**src/rtl/wb_arb_pkg.sv**
```systemverilog
// Shared types and constants for the two-master wishbone arbiter.
// The optional ack watchdog is enabled with the ARB_TIMEOUT_EN macro.
`timescale 1ns/1ps
package wb_arb_pkg;

  localparam logic [1:0] GRANT_NONE = 2'b00;
  localparam logic [1:0] GRANT_M0   = 2'b01;
  localparam logic [1:0] GRANT_M1   = 2'b10;

  // State codes double as the one-hot grant seen on o_grant.
  typedef enum logic [1:0] {
    IDLE = GRANT_NONE,
    GNT0 = GRANT_M0,
    GNT1 = GRANT_M1
  } arb_state_e;

  localparam int DEF_MAX_OUTST = 4;
  localparam int DEF_MAX_BURST = 8;
  localparam int DEF_TIMEOUT   = 64;

  function automatic int cnt_w(input int max_val);
    return $clog2(max_val + 1);
  endfunction

  localparam int OUTST_W = cnt_w(DEF_MAX_OUTST);
  localparam int BURST_W = cnt_w(DEF_MAX_BURST);

endpackage

```
**src/rtl/wb_arb_outst.sv**
```systemverilog
// Up/down counter of accepted-but-unacked transactions with full/zero flags.
// Under ARB_TIMEOUT_EN a watchdog aborts the count when acks stop arriving.
`timescale 1ns/1ps
module wb_arb_outst
  import wb_arb_pkg::*;
#(
  parameter int MAX_OUTST = DEF_MAX_OUTST,
`ifdef ARB_TIMEOUT_EN
  parameter int TIMEOUT   = DEF_TIMEOUT,
`endif
  parameter int CNT_W     = cnt_w(DEF_MAX_OUTST)
) (
  input  logic clk,
  input  logic rst_n,
  input  logic inc,
  input  logic ack,
  output logic full,
  output logic zero,
  output logic next_zero,
  output logic timeout
);

  logic [CNT_W-1:0] count;
  logic [CNT_W-1:0] count_next;
  logic             ack_valid;

  assign zero      = (count == '0);
  assign full      = (count == CNT_W'(MAX_OUTST));
  assign ack_valid = ack & ~zero;

  // NOTE: every always_comb output gets a default first, so no path can infer a latch.
  always_comb begin
    count_next = count;
    if (inc && !ack_valid)      count_next = count + CNT_W'(1);
    else if (!inc && ack_valid) count_next = count - CNT_W'(1);
    if (timeout)                count_next = '0;
  end

  assign next_zero = (count_next == '0);

  // NOTE: sequential state uses non-blocking assignments so every flop samples pre-edge values.
  always_ff @(posedge clk or negedge rst_n) begin
    if (!rst_n) count <= '0;
    else        count <= count_next;
  end

`ifdef ARB_TIMEOUT_EN
  localparam int WD_W = $clog2(TIMEOUT + 1);
  logic [WD_W-1:0] wd;

  assign timeout = ~zero & ~ack & (wd == WD_W'(TIMEOUT - 1));

  always_ff @(posedge clk or negedge rst_n) begin
    if (!rst_n)                     wd <= '0;
    else if (zero || ack || timeout) wd <= '0;
    else                            wd <= wd + WD_W'(1);
  end
`else
  assign timeout = 1'b0;
`endif

endmodule

```
**src/rtl/wb_arbiter2.sv**
```systemverilog
// Round-robin two-master to one-slave pipelined wishbone arbiter (m0 = fetch, m1 = load/store).
// Optional ack watchdog under ARB_TIMEOUT_EN.
`timescale 1ns/1ps
module wb_arbiter2
  import wb_arb_pkg::*;
#(
  parameter int ADDR_W    = 32,
  parameter int DATA_W    = 32,
  parameter int SEL_W     = 3,
  parameter int MAX_OUTST = DEF_MAX_OUTST,
  parameter int MAX_BURST = DEF_MAX_BURST
`ifdef ARB_TIMEOUT_EN
  ,
  parameter int TIMEOUT   = DEF_TIMEOUT
`endif
) (
  input  logic              i_clk,
  input  logic              i_reset_n,
  input  logic              i_m0_wb_stb,
  input  logic              i_m1_wb_stb,
  input  logic              i_m0_wb_we,
  input  logic              i_m1_wb_we,
  input  logic [ADDR_W-1:0] i_m0_wb_addr,
  input  logic [ADDR_W-1:0] i_m1_wb_addr,
  input  logic [DATA_W-1:0] i_m0_wb_data,
  input  logic [DATA_W-1:0] i_m1_wb_data,
  input  logic [SEL_W-1:0]  i_m0_wb_sel,
  input  logic [SEL_W-1:0]  i_m1_wb_sel,
  output logic              o_m0_wb_ack,
  output logic              o_m1_wb_ack,
  output logic              o_m0_wb_stall,
  output logic              o_m1_wb_stall,
  output logic [DATA_W-1:0] o_m0_wb_data,
  output logic [DATA_W-1:0] o_m1_wb_data,
  output logic              o_wb_stb,
  output logic              o_wb_we,
  output logic [ADDR_W-1:0] o_wb_addr,
  output logic [DATA_W-1:0] o_wb_data,
  output logic [SEL_W-1:0]  o_wb_sel,
  input  logic              i_wb_ack,
  input  logic              i_wb_stall,
  input  logic [DATA_W-1:0] i_wb_data,
  output logic [1:0]        o_grant,
  output logic              o_timeout
);

  localparam int OUTST_CW = cnt_w(MAX_OUTST);
  localparam int BURST_CW = cnt_w(MAX_BURST);

  arb_state_e          state, state_next;
  logic [BURST_CW-1:0] burst, burst_next;
  logic                last_grant, last_grant_next;  // 1 = m1 held the bus last
  logic                own_stb, other_stb, burst_hit, block, accept, ack_route;
  logic                outst_full, outst_zero, outst_next_zero, timeout;

  wb_arb_outst #(
    .MAX_OUTST (MAX_OUTST),
`ifdef ARB_TIMEOUT_EN
    .TIMEOUT   (TIMEOUT),
`endif
    .CNT_W     (OUTST_CW)
  ) u_outst (
    .clk       (i_clk),
    .rst_n     (i_reset_n),
    .inc       (accept),
    .ack       (i_wb_ack),
    .full      (outst_full),
    .zero      (outst_zero),
    .next_zero (outst_next_zero),
    .timeout   (timeout)
  );

  always_comb begin
    own_stb   = 1'b0;
    other_stb = 1'b0;
    unique case (state)
      GNT0:    begin own_stb = i_m0_wb_stb; other_stb = i_m1_wb_stb; end
      GNT1:    begin own_stb = i_m1_wb_stb; other_stb = i_m0_wb_stb; end
      default: ;
    endcase
  end

  assign burst_hit = (burst == BURST_CW'(MAX_BURST)) & other_stb;
  assign block     = outst_full | burst_hit;
  assign o_wb_stb  = own_stb & ~block;
  assign accept    = o_wb_stb & ~i_wb_stall;

  assign o_wb_we   = (state == GNT1) ? i_m1_wb_we   : i_m0_wb_we;
  assign o_wb_addr = (state == GNT1) ? i_m1_wb_addr : i_m0_wb_addr;
  assign o_wb_data = (state == GNT1) ? i_m1_wb_data : i_m0_wb_data;
  assign o_wb_sel  = (state == GNT1) ? i_m1_wb_sel  : i_m0_wb_sel;

  // Acks with nothing outstanding belong to no one and are dropped.
  assign ack_route     = i_wb_ack & ~outst_zero;
  assign o_m0_wb_ack   = ack_route & (state == GNT0);
  assign o_m1_wb_ack   = ack_route & (state == GNT1);
  assign o_m0_wb_stall = (state == GNT0) ? (i_wb_stall | block) : 1'b1;
  assign o_m1_wb_stall = (state == GNT1) ? (i_wb_stall | block) : 1'b1;
  assign o_m0_wb_data  = i_wb_data;
  assign o_m1_wb_data  = i_wb_data;
  assign o_grant       = state;
  assign o_timeout     = timeout;

  always_comb begin
    state_next      = state;
    burst_next      = burst;
    last_grant_next = last_grant;
    unique case (state)
      IDLE: begin
        if (i_m0_wb_stb && i_m1_wb_stb) state_next = last_grant ? GNT0 : GNT1;
        else if (i_m0_wb_stb)           state_next = GNT0;
        else if (i_m1_wb_stb)           state_next = GNT1;
      end
      GNT0, GNT1: begin
        if (accept && (burst != BURST_CW'(MAX_BURST))) burst_next = burst + BURST_CW'(1);
        // Hand over only once drained, so every ack maps to the current grant.
        if (outst_next_zero && (!own_stb || burst_hit)) begin
          last_grant_next = (state == GNT1);
          burst_next      = '0;
          if (other_stb) state_next = (state == GNT0) ? GNT1 : GNT0;
          else           state_next = IDLE;
        end
      end
      default: state_next = IDLE;
    endcase
  end

  always_ff @(posedge i_clk or negedge i_reset_n) begin
    if (!i_reset_n) begin
      state      <= IDLE;
      burst      <= '0;
      last_grant <= 1'b1;
    end else begin
      state      <= state_next;
      burst      <= burst_next;
      last_grant <= last_grant_next;
    end
  end

endmodule

```
**config.mk**
```make
export PLATFORM = ihp-sg13g2
export DESIGN_NAME = wb_arbiter2
export DESIGN_NICKNAME = d
export VERILOG_FILES = /design/src/rtl/wb_arb_pkg.sv /design/src/rtl/wb_arb_outst.sv /design/src/rtl/wb_arbiter2.sv
export SDC_FILE = /design/constraint.sdc
export NUM_CORES = 1
export LEC_CHECK = 0
export ABC_CLOCK_PERIOD_IN_PS = 2630
export BUFFER_PORTS_ARGS = -buffer_cell sg13g2_buf_2
export CORE_MARGIN = 17
export CORE_UTILIZATION = 32
export DETAILED_ROUTE_END_ITERATION = 8
export GPL_ROUTABILITY_DRIVEN = 1
export MAX_ROUTING_LAYER = Metal4
export PLACE_DENSITY = 0.94
export SLEW_MARGIN = 20
export SYNTH_ARGS = -nofsm -noshare
export SYNTH_HDL_FRONTEND = slang
export SYNTH_HIERARCHICAL = 1
export SYNTH_SLANG_ARGS = --single-unit
```
**constraint.sdc**
```tcl
create_clock -name i_clk -period 2.63 [get_ports i_clk]
set_clock_uncertainty 0.15 [all_clocks]
set_input_delay 0.6575 -clock i_clk [delete_from_list [all_inputs] [get_ports i_clk]]
set_output_delay 0.6575 -clock i_clk [all_outputs]
set_load 0.02 [all_outputs]
```
# Word level (Yosys, flattened, before mapping)
# Cells that the tools add are included.
# word_totals
inputBits	174
out_inout_bits	140
ff_bits	10
elab_cells	62
# op_classes
muxes	20
n_addsub	3
eq_ne	7
n_reduce_logical	17
bitwise_logic	11
# ops
op	n
2-to-1 mux 32 bit	2
2-to-1 mux 2 bit	7
2-to-1 mux 3 bit	3
2-to-1 mux 4 bit	2
inequality test 4 bit, second input constant	2
AND 1 bit	6
zero test 3 bit	2
AND reduction 2 bit	3
logical AND 1 bit	5
adder 4 x 1 -> 4 bit, second input constant	1
equality test 4 bit, second input constant	1
one-hot mux 1 bit (2 select lines)	2
one-hot mux 2 bit (2 select lines)	1
adder 3 x 1 -> 3 bit, second input constant	1
equality test 3 bit, second input constant	1
zero test 1 bit	3
2-to-1 mux 1 bit	3
inverter 1 bit	3
subtractor 3 x 1 -> 3 bit, second input constant	1
equality test 2 x 1 -> 1 bit, second input constant	1
equality test 2 bit, second input constant	1
zero test 2 bit	1
inequality test 2 bit, second input constant	1
bitwise OR 1 bit	2
other kinds (3)	3

# Depth between registers and ports, before layout
# Gate-level depths: netlist of run 1.
# depth
word_depth	15
depth_mapped	15
ltp_nobuf	13

# Cells and area by module
# The synthesis of run 1 kept the hierarchy.
# modules_own_cells
mod	seq_area_each_um2	cells_each	area_per_inst_um2	n_inst
wb_arbiter2	342.9	210	2719.8	1
wb_arb_outst	147.0	27	377.4	1

# Worst setup path before layout of run 1
# No wires, ideal clock.
# synth_path
path_type	input port to flip-flop
startpoint	input port i_m0_wb_stb
endpoint	register state[1], in the netlist o_grant[1]
path_stages	12
path_buffers	0
arrival_time_ns	2.000
setup_time_ns	0.129
slack_ns	0.351
t_required_ns	2.351
path_cell_list	inv_1 > o21ai_1 > nand3_1 > nand2_1 > nor2_1 > and3_1 > nand2_1 > o21ai_1 > and3_1 > a21o_1 > mux2_1 > nor3_1
# synth_via
elab_chain_len	14
elab_cells_between_ends	25
cone_classes	eq/ne (2); mux (9); bitwise (5); reduce/logical (9)
# synth_rtl
element	line_no	text
start, declared	wb_arbiter2.sv:19	input logic i_m0_wb_stb,
one-hot mux 1 bit (2 select lines)	wb_arbiter2.sv:76	unique case (state)
AND 1 bit	wb_arbiter2.sv:83	assign burst_hit = (burst == BURST_CW'(MAX_BURST)) & other_stb;
bitwise OR 1 bit	wb_arbiter2.sv:84	assign block = outst_full | burst_hit;
inverter 1 bit	wb_arbiter2.sv:85	assign o_wb_stb = own_stb & ~block;
AND 1 bit (*)	wb_arbiter2.sv:85	
AND 1 bit (*)	wb_arbiter2.sv:86	assign accept = o_wb_stb & ~i_wb_stall;
net accept	wb_arbiter2.sv:53	logic own_stb, other_stb, burst_hit, block, accept, ack_route;
zero test 1 bit	wb_arb_outst.sv:35	else if (!inc && ack_valid) count_next = count - CNT_W'(1);
logical AND 1 bit	wb_arb_outst.sv:35	
2-to-1 mux 3 bit	wb_arb_outst.sv:35	
2-to-1 mux 3 bit (*)	wb_arb_outst.sv:34	if (inc && !ack_valid) count_next = count + CNT_W'(1);
zero test 3 bit (*)	wb_arb_outst.sv:39	assign next_zero = (count_next == '0);
net outst_next_zero	wb_arbiter2.sv:54	logic outst_full, outst_zero, outst_next_zero, timeout;
logical AND 1 bit (*)	wb_arbiter2.sv:117	if (outst_next_zero && (!own_stb || burst_hit)) begin
inequality test 2 bit (no source line) (*)	-	
AND reduction 2 bit (no source line) (*)	-	
end signal, assigned	wb_arbiter2.sv:134	state <= state_next;
end, declared	wb_arbiter2.sv:50	arb_state_e state, state_next;
# The timed path passes the listed nets; every way through them passes the cells marked *. The select of a mux whose other input is x is not followed.
# A chain may end at the register's enable or synchronous reset.

# Worst setup path after layout of run 1
# Ends and elaborated chain as after synthesis.

==> results.sh, run 1 <==
export IMPL_status="complete, no violations"
export IMPL_cp_slowest_cell="o21ai_1"
export IMPL_route_detailed_drc=0
export IMPL_slew_headroom=0.891
export IMPL_cts_tree="done"
export IMPL_path_cells="buf_2 -> inv_1 -> o21ai_1 -> nand3_1 -> nand2_1 -> nor2_1 -> buf_1 -> o21ai_1 -> and3_1 -> a21o_1 -> mux2_1 -> nor3_1"
export IMPL_pin_count=314
export IMPL_wirelength_um=12800
export IMPL_max_freq_mhz=420
export IMPL_r2r_slack_ns=0.52
export IMPL_post_dp_hpwl_um=11600
export IMPL_max_vdd_ir_drop_v=0.00311
export IMPL_wl_per_cell_um=32.4
export IMPL_ys_ff_latch=10
export IMPL_synth_top_area_frac=0.404
export IMPL_crit_start="i_m0_wb_stb"
export IMPL_tightest_slew_ns=0.272
export IMPL_post_place_ws_ns=0.0911
export IMPL_tap_cells=0
export IMPL_slew_viol_final=0
export IMPL_hold_depth=2
export IMPL_start_util=0.335
export IMPL_drt_iter0_drc=125
export IMPL_clk_latency_ns=0.17
export IMPL_synth_fp_nets=411
export IMPL_cts_resized=0
export IMPL_drive_above_1_share=0.556
export IMPL_netlist_top_cells_count="buf_1 (72), mux2_1 (69), o21ai_1 (11)"
export IMPL_antenna_found_initial=0
export IMPL_grt_pass1_wl_um=17600
export IMPL_vias=2123
export IMPL_yosysWarningCount=4
export IMPL_holdCritStartpoint="burst[3]"
export IMPL_reg2regPathDepth=11
export IMPL_postCtsSetupBuffers=0
export IMPL_viasPerCell=5.36
export IMPL_numPortBuffers=216
export IMPL_leakage_nw=323
export IMPL_critPathKind="primary input to register"
export IMPL_dr_pass1_iters=4
export IMPL_syn_avg_cell_area_um2=13.1
export IMPL_die_y_um=132
export IMPL_setup_violations=0
export IMPL_core_um2=9250
export IMPL_p_per_area_nw_per_um2=385
export IMPL_cp_max_fo=6
export IMPL_htreeDepth=1
export IMPL_n_antenna_cell=0
export IMPL_fin_crit_ns=2.38
export IMPL_ant_nets=0
export IMPL_ys_types=26
export IMPL_num_rows=25
export IMPL_cpMostUsedCell="o21ai_1"
export IMPL_drv_fanout=0
export IMPL_grtUsageTotal=0.128
export IMPL_synth_area_um2=3100
export IMPL_setup_slack_ns=0.251
export IMPL_cap_violations=0
export IMPL_hold_ws_ns=0.162
export IMPL_crit_arrival_ns=2.27
export IMPL_die_w_um=132
export IMPL_finalSetupTns_ns=0
export IMPL_yosysSeqAreaShare=0.158
export IMPL_synth_most_common_cell="buf_1"
export IMPL_slowest_delay_ns=0.21
export IMPL_cts_made_buffers=3
export IMPL_hold_viol_final=0
export IMPL_rsz0062_at_grt="no"
export IMPL_grt_max_degree=9
export IMPL_clk_path_buf_depth=2
export IMPL_gp_congestion=0.749
export IMPL_cts_sinks=10
export IMPL_die_area_um2=17500
export IMPL_r2r_start="o_grant[1]"
export IMPL_gr_total_overflow=0
export IMPL_synth_top_area_cell="mux2_1"
export IMPL_crit_path_end_kind="register"
export IMPL_clk_pin_slew_ns=0.04
export IMPL_crit_required_ns=2.52
export IMPL_ctsHoldBuffers=0
export IMPL_grt_pass1_vias=2213
export IMPL_min_period_over_period=0.905
export IMPL_min_to="burst[3]"
export IMPL_start_kind="primary input"
export IMPL_syn_inst=237
export IMPL_r2r_end="o_grant[1]"
export IMPL_holdCritPathClass="register to register"
export IMPL_ys_dominant_reg_cell="dfrbpq_1"
export IMPL_area_delta_synth_final_pct=49.6
export IMPL_yosys_top_cells_area="mux2_1 (40%), buf_1 (17%), dfrbpq_1 (16%)"
export IMPL_cts_root_buf="buf_4"
export IMPL_fin_nets=572
[routing by layer]
metal | global-route usage | routed length, um | vias to the layer above
Metal4 | 0 | 83 | 0
Metal5 | - | 0 | -
Metal3 | 0.176 | 7010 | 23
Metal2 | 0.191 | 5760 | 1020
Metal1 | - | - | 1080
[registers in the layout, summed over array words and instances (netlist names)]
name and count:
o_grant 2, u_outst/count 3, burst 4, last_grant 1
[stage by stage]
step,cell area [um^2],cells,utilization,total power [W]
final,4630,396,0.501,0.00178
after global routing,4630,396,0.501,0.00189
after CTS,4630,396,0.501,0.00178
after detailed placement,4590,393,0.496,0.00171
after global placement,4590,393,0.496,0.00167
after floorplan,3100,237,-,0.00129
[placed cells by master (no fill, tap or decap), types with 6 or more instances in the layout]
master and count:
buf_1 15, buf_2 216, dfrbpq_1 10, inv_1 6
mux2_1 69, nand2_1 8, nand2b_1 8, nor2_1 9
o21ai_1 11
[cell type report]
| type | instances | area (um^2) |
|---|---|---|
| Tie cell | 1 | 7.26 |
| Sequential cell | 10 | 490 |
| Fill cell | 552 | 4620 |
| Timing Repair Buffer | 231 | 2070 |
| Multi-Input combinational cell | 145 | 1990 |
| Clock buffer | 3 | 43.5 |
| Inverter | 6 | 32.7 |
[cell families after synthesis]
group                  share of synthesized area
multiplexers                               0.404
buffers and inverters                      0.196
XOR/XNOR                                 0.00937
other                                    0.00234
flip-flops                                 0.158
AO/OA/AOI/OAI                             0.0785
AND/OR/NAND/NOR                            0.151
[report_power, final]
group / switching (W) / internal, W / total [W]
registers: 0.0000386 / 0.000275 / 0.000314
logic: 0.000697 / 0.000697 / 0.00139
clock network: 0.0000322 / 0.0000418 / 0.0000742
[worst max-delay path, delay by kind of cell]
kind            cells  cell delay, ns
compound gates      3            0.58
simple gates        5            0.61
buf+inv             3            0.24
mux                 1            0.18
[worst max-delay path by stage]
stage,cells past startpoint,slack [ns],to
6_report,12,0.25,o_grant[1]
5_1_grt,12,0.07,o_grant[1]
4_1_cts,12,0.26,o_grant[1]
3_5_place_dp,12,0.09,o_grant[1]
3_3_place_gp,12,0.22,o_grant[1]
2_1_floorplan,12,0.35,o_grant[1]
Note: power is estimated with default switching activity, not from simulation.
==> run 2: changes to the inputs <==
ABC_CLOCK_PERIOD_IN_PS = 2700   (was 2630)
clock period = 2.7 ns   (was 2.63 ns; I/O delays follow)
==> run 2 against run 1 <==
Against the previous run:
- global-route usage hardly changed
- register-to-register slack hardly changed
- clock-buffer cell count stayed put
- critical path type is now register to output pin
- setup slack better by 0.027 ns
- highest routed layer unchanged
- routed wire length is 0.41% lower
- largest power group unchanged
==> results.sh, run 2 (synthesis gave the netlist of run 1 again) <==
export IMPL_ctsHoldBuffers=0
export IMPL_vias=2139
export IMPL_rsz0062_at_grt="no"
export IMPL_drv_fanout=0
export IMPL_fin_nets=573
export IMPL_die_w_um=132
export IMPL_final_common_cell="buf_2"
export IMPL_pin_count=314
export IMPL_cts_tree="done"
export IMPL_slew_headroom=0.889
export IMPL_gp_congestion=0.740
export IMPL_dr_pass1_iters=4
export IMPL_postCtsSetupBuffers=0
export IMPL_p_per_area_nw_per_um2=374
export IMPL_gr_total_overflow=0
export IMPL_die_y_um=132
export IMPL_wirelength_um=12800
export IMPL_antenna_found_initial=0
export IMPL_setup_slack_ns=0.278
export IMPL_post_dp_hpwl_um=11700
export IMPL_route_detailed_drc=0
export IMPL_critPathKind="register to output pin"
export IMPL_start_kind="register"
export IMPL_r2r_slack_ns=0.51
export IMPL_htreeDepth=1
export IMPL_grt_pass1_vias=2225
export IMPL_cts_resized=0
export IMPL_grt_max_degree=9
export IMPL_area_delta_synth_final_pct=49.9
export IMPL_num_rows=25
export IMPL_cap_violations=0
export IMPL_slew_viol_final=0
export IMPL_fin_crit_ns=2.42
export IMPL_max_freq_mhz=413
export IMPL_top_register="burst"
export IMPL_finalSetupTns_ns=0
export IMPL_tightest_slew_ns=0.279
export IMPL_cts_made_buffers=3
export IMPL_holdCritPathClass="register to register"
export IMPL_post_route_util=0.502
export IMPL_status="complete, no violations"
export IMPL_cts_root_buf="buf_4"
export IMPL_ant_nets=0
export IMPL_n_antenna_cell=0
export IMPL_max_vdd_ir_drop_v=0.00408
export IMPL_layout_common_cells="buf_2 (216), mux2_1 (69), buf_1 (16)"
export IMPL_largest_register_ffs=4
export IMPL_drive_above_1_share=0.554
export IMPL_viasPerCell=5.39
export IMPL_drt_iter0_drc=114
export IMPL_post_place_ws_ns=0.142
export IMPL_cp_max_fo=7
export IMPL_min_period_over_period=0.897
export IMPL_clk_pin_slew_ns=0.04
export IMPL_die_area_um2=17500
export IMPL_cts_sinks=10
export IMPL_leakage_nw=325
export IMPL_crit_arrival_ns=1.60
export IMPL_grt_pass1_wl_um=17600
export IMPL_setup_violations=0
export IMPL_crit_required_ns=1.88
export IMPL_clk_latency_ns=0.17
export IMPL_numPortBuffers=216
export IMPL_wl_per_cell_um=32.2
export IMPL_core_um2=9250
export IMPL_grtUsageTotal=0.128
export IMPL_start_util=0.335
export IMPL_tap_cells=0
export IMPL_hold_viol_final=0
export IMPL_clk_path_buf_depth=2
export IMPL_crit_path_end_kind="output pin"
-- run 2: cell count changes in the layout (fill, tap and decap cells not counted), sizes merged --
cell | previous run | this run
buf | 234 | 235
-- run 2: worst paths after layout --
kind                            startpoint                to  cells past startpoint
worst max register to register  o_grant[1]        o_grant[1]                     13
worst min register to register    burst[3]          burst[3]                      2
min in group asynchronous        i_reset_n        o_grant[0]                      1
worst min-delay path              burst[3]          burst[3]                      2
max in group asynchronous        i_reset_n  u_outst/count[1]                      2
worst max-delay path            o_grant[0]      o_wb_data[8]                      7
-- run 2: power breakdown --
group          switching [W]  total (W)  internal, W
Sequential         0.0000343   0.000302     0.000268
Combinational       0.000679    0.00136     0.000682
Clock              0.0000309  0.0000718    0.0000407
Total               0.000744    0.00173     0.000991
-- run 2: final cells by class --
class,instances,area [um^2]
clock buffer,3,43.5
sequential,10,490
inverter,6,32.7
tie,1,7.26
multi-input combinational,145,1990
fill,544,4610
timing repair buffer,232,2080
-- run 2: critical path: stages, from the launching register on --
cell      delay (ns)
dfrbpq_1        0.22
nand2b_1        0.10
buf_1           0.19
buf_1           0.20
buf_1           0.19
buf_1           0.21
mux2_1          0.21
buf_2           0.11
-- run 2: layer usage --
| metal | global-route usage | up-vias | wire, um |
|---|---|---|---|
| Metal1 | - | 1079 | - |
| Metal2 | 0.192 | 1021 | 5530 |
| Metal3 | 0.176 | 39 | 7050 |
| Metal4 | 0.00134 | 0 | 219 |
| Metal5 | - | - | 0 |
-- run 2: per-stage QoR --
step | std cells | area, um^2 | power (W) | hold slack (ns)
2_1_floorplan | 237 | 3100 | 0.00125 | 0.130
4_1_cts | 397 | 4640 | 0.00174 | 0.185
5_1_grt | 397 | 4640 | 0.00185 | 0.205
6_report | 397 | 4640 | 0.00173 | 0.187
3_5_place_dp | 394 | 4600 | 0.00167 | 0.173
3_3_place_gp | 394 | 4600 | 0.00164 | 0.144
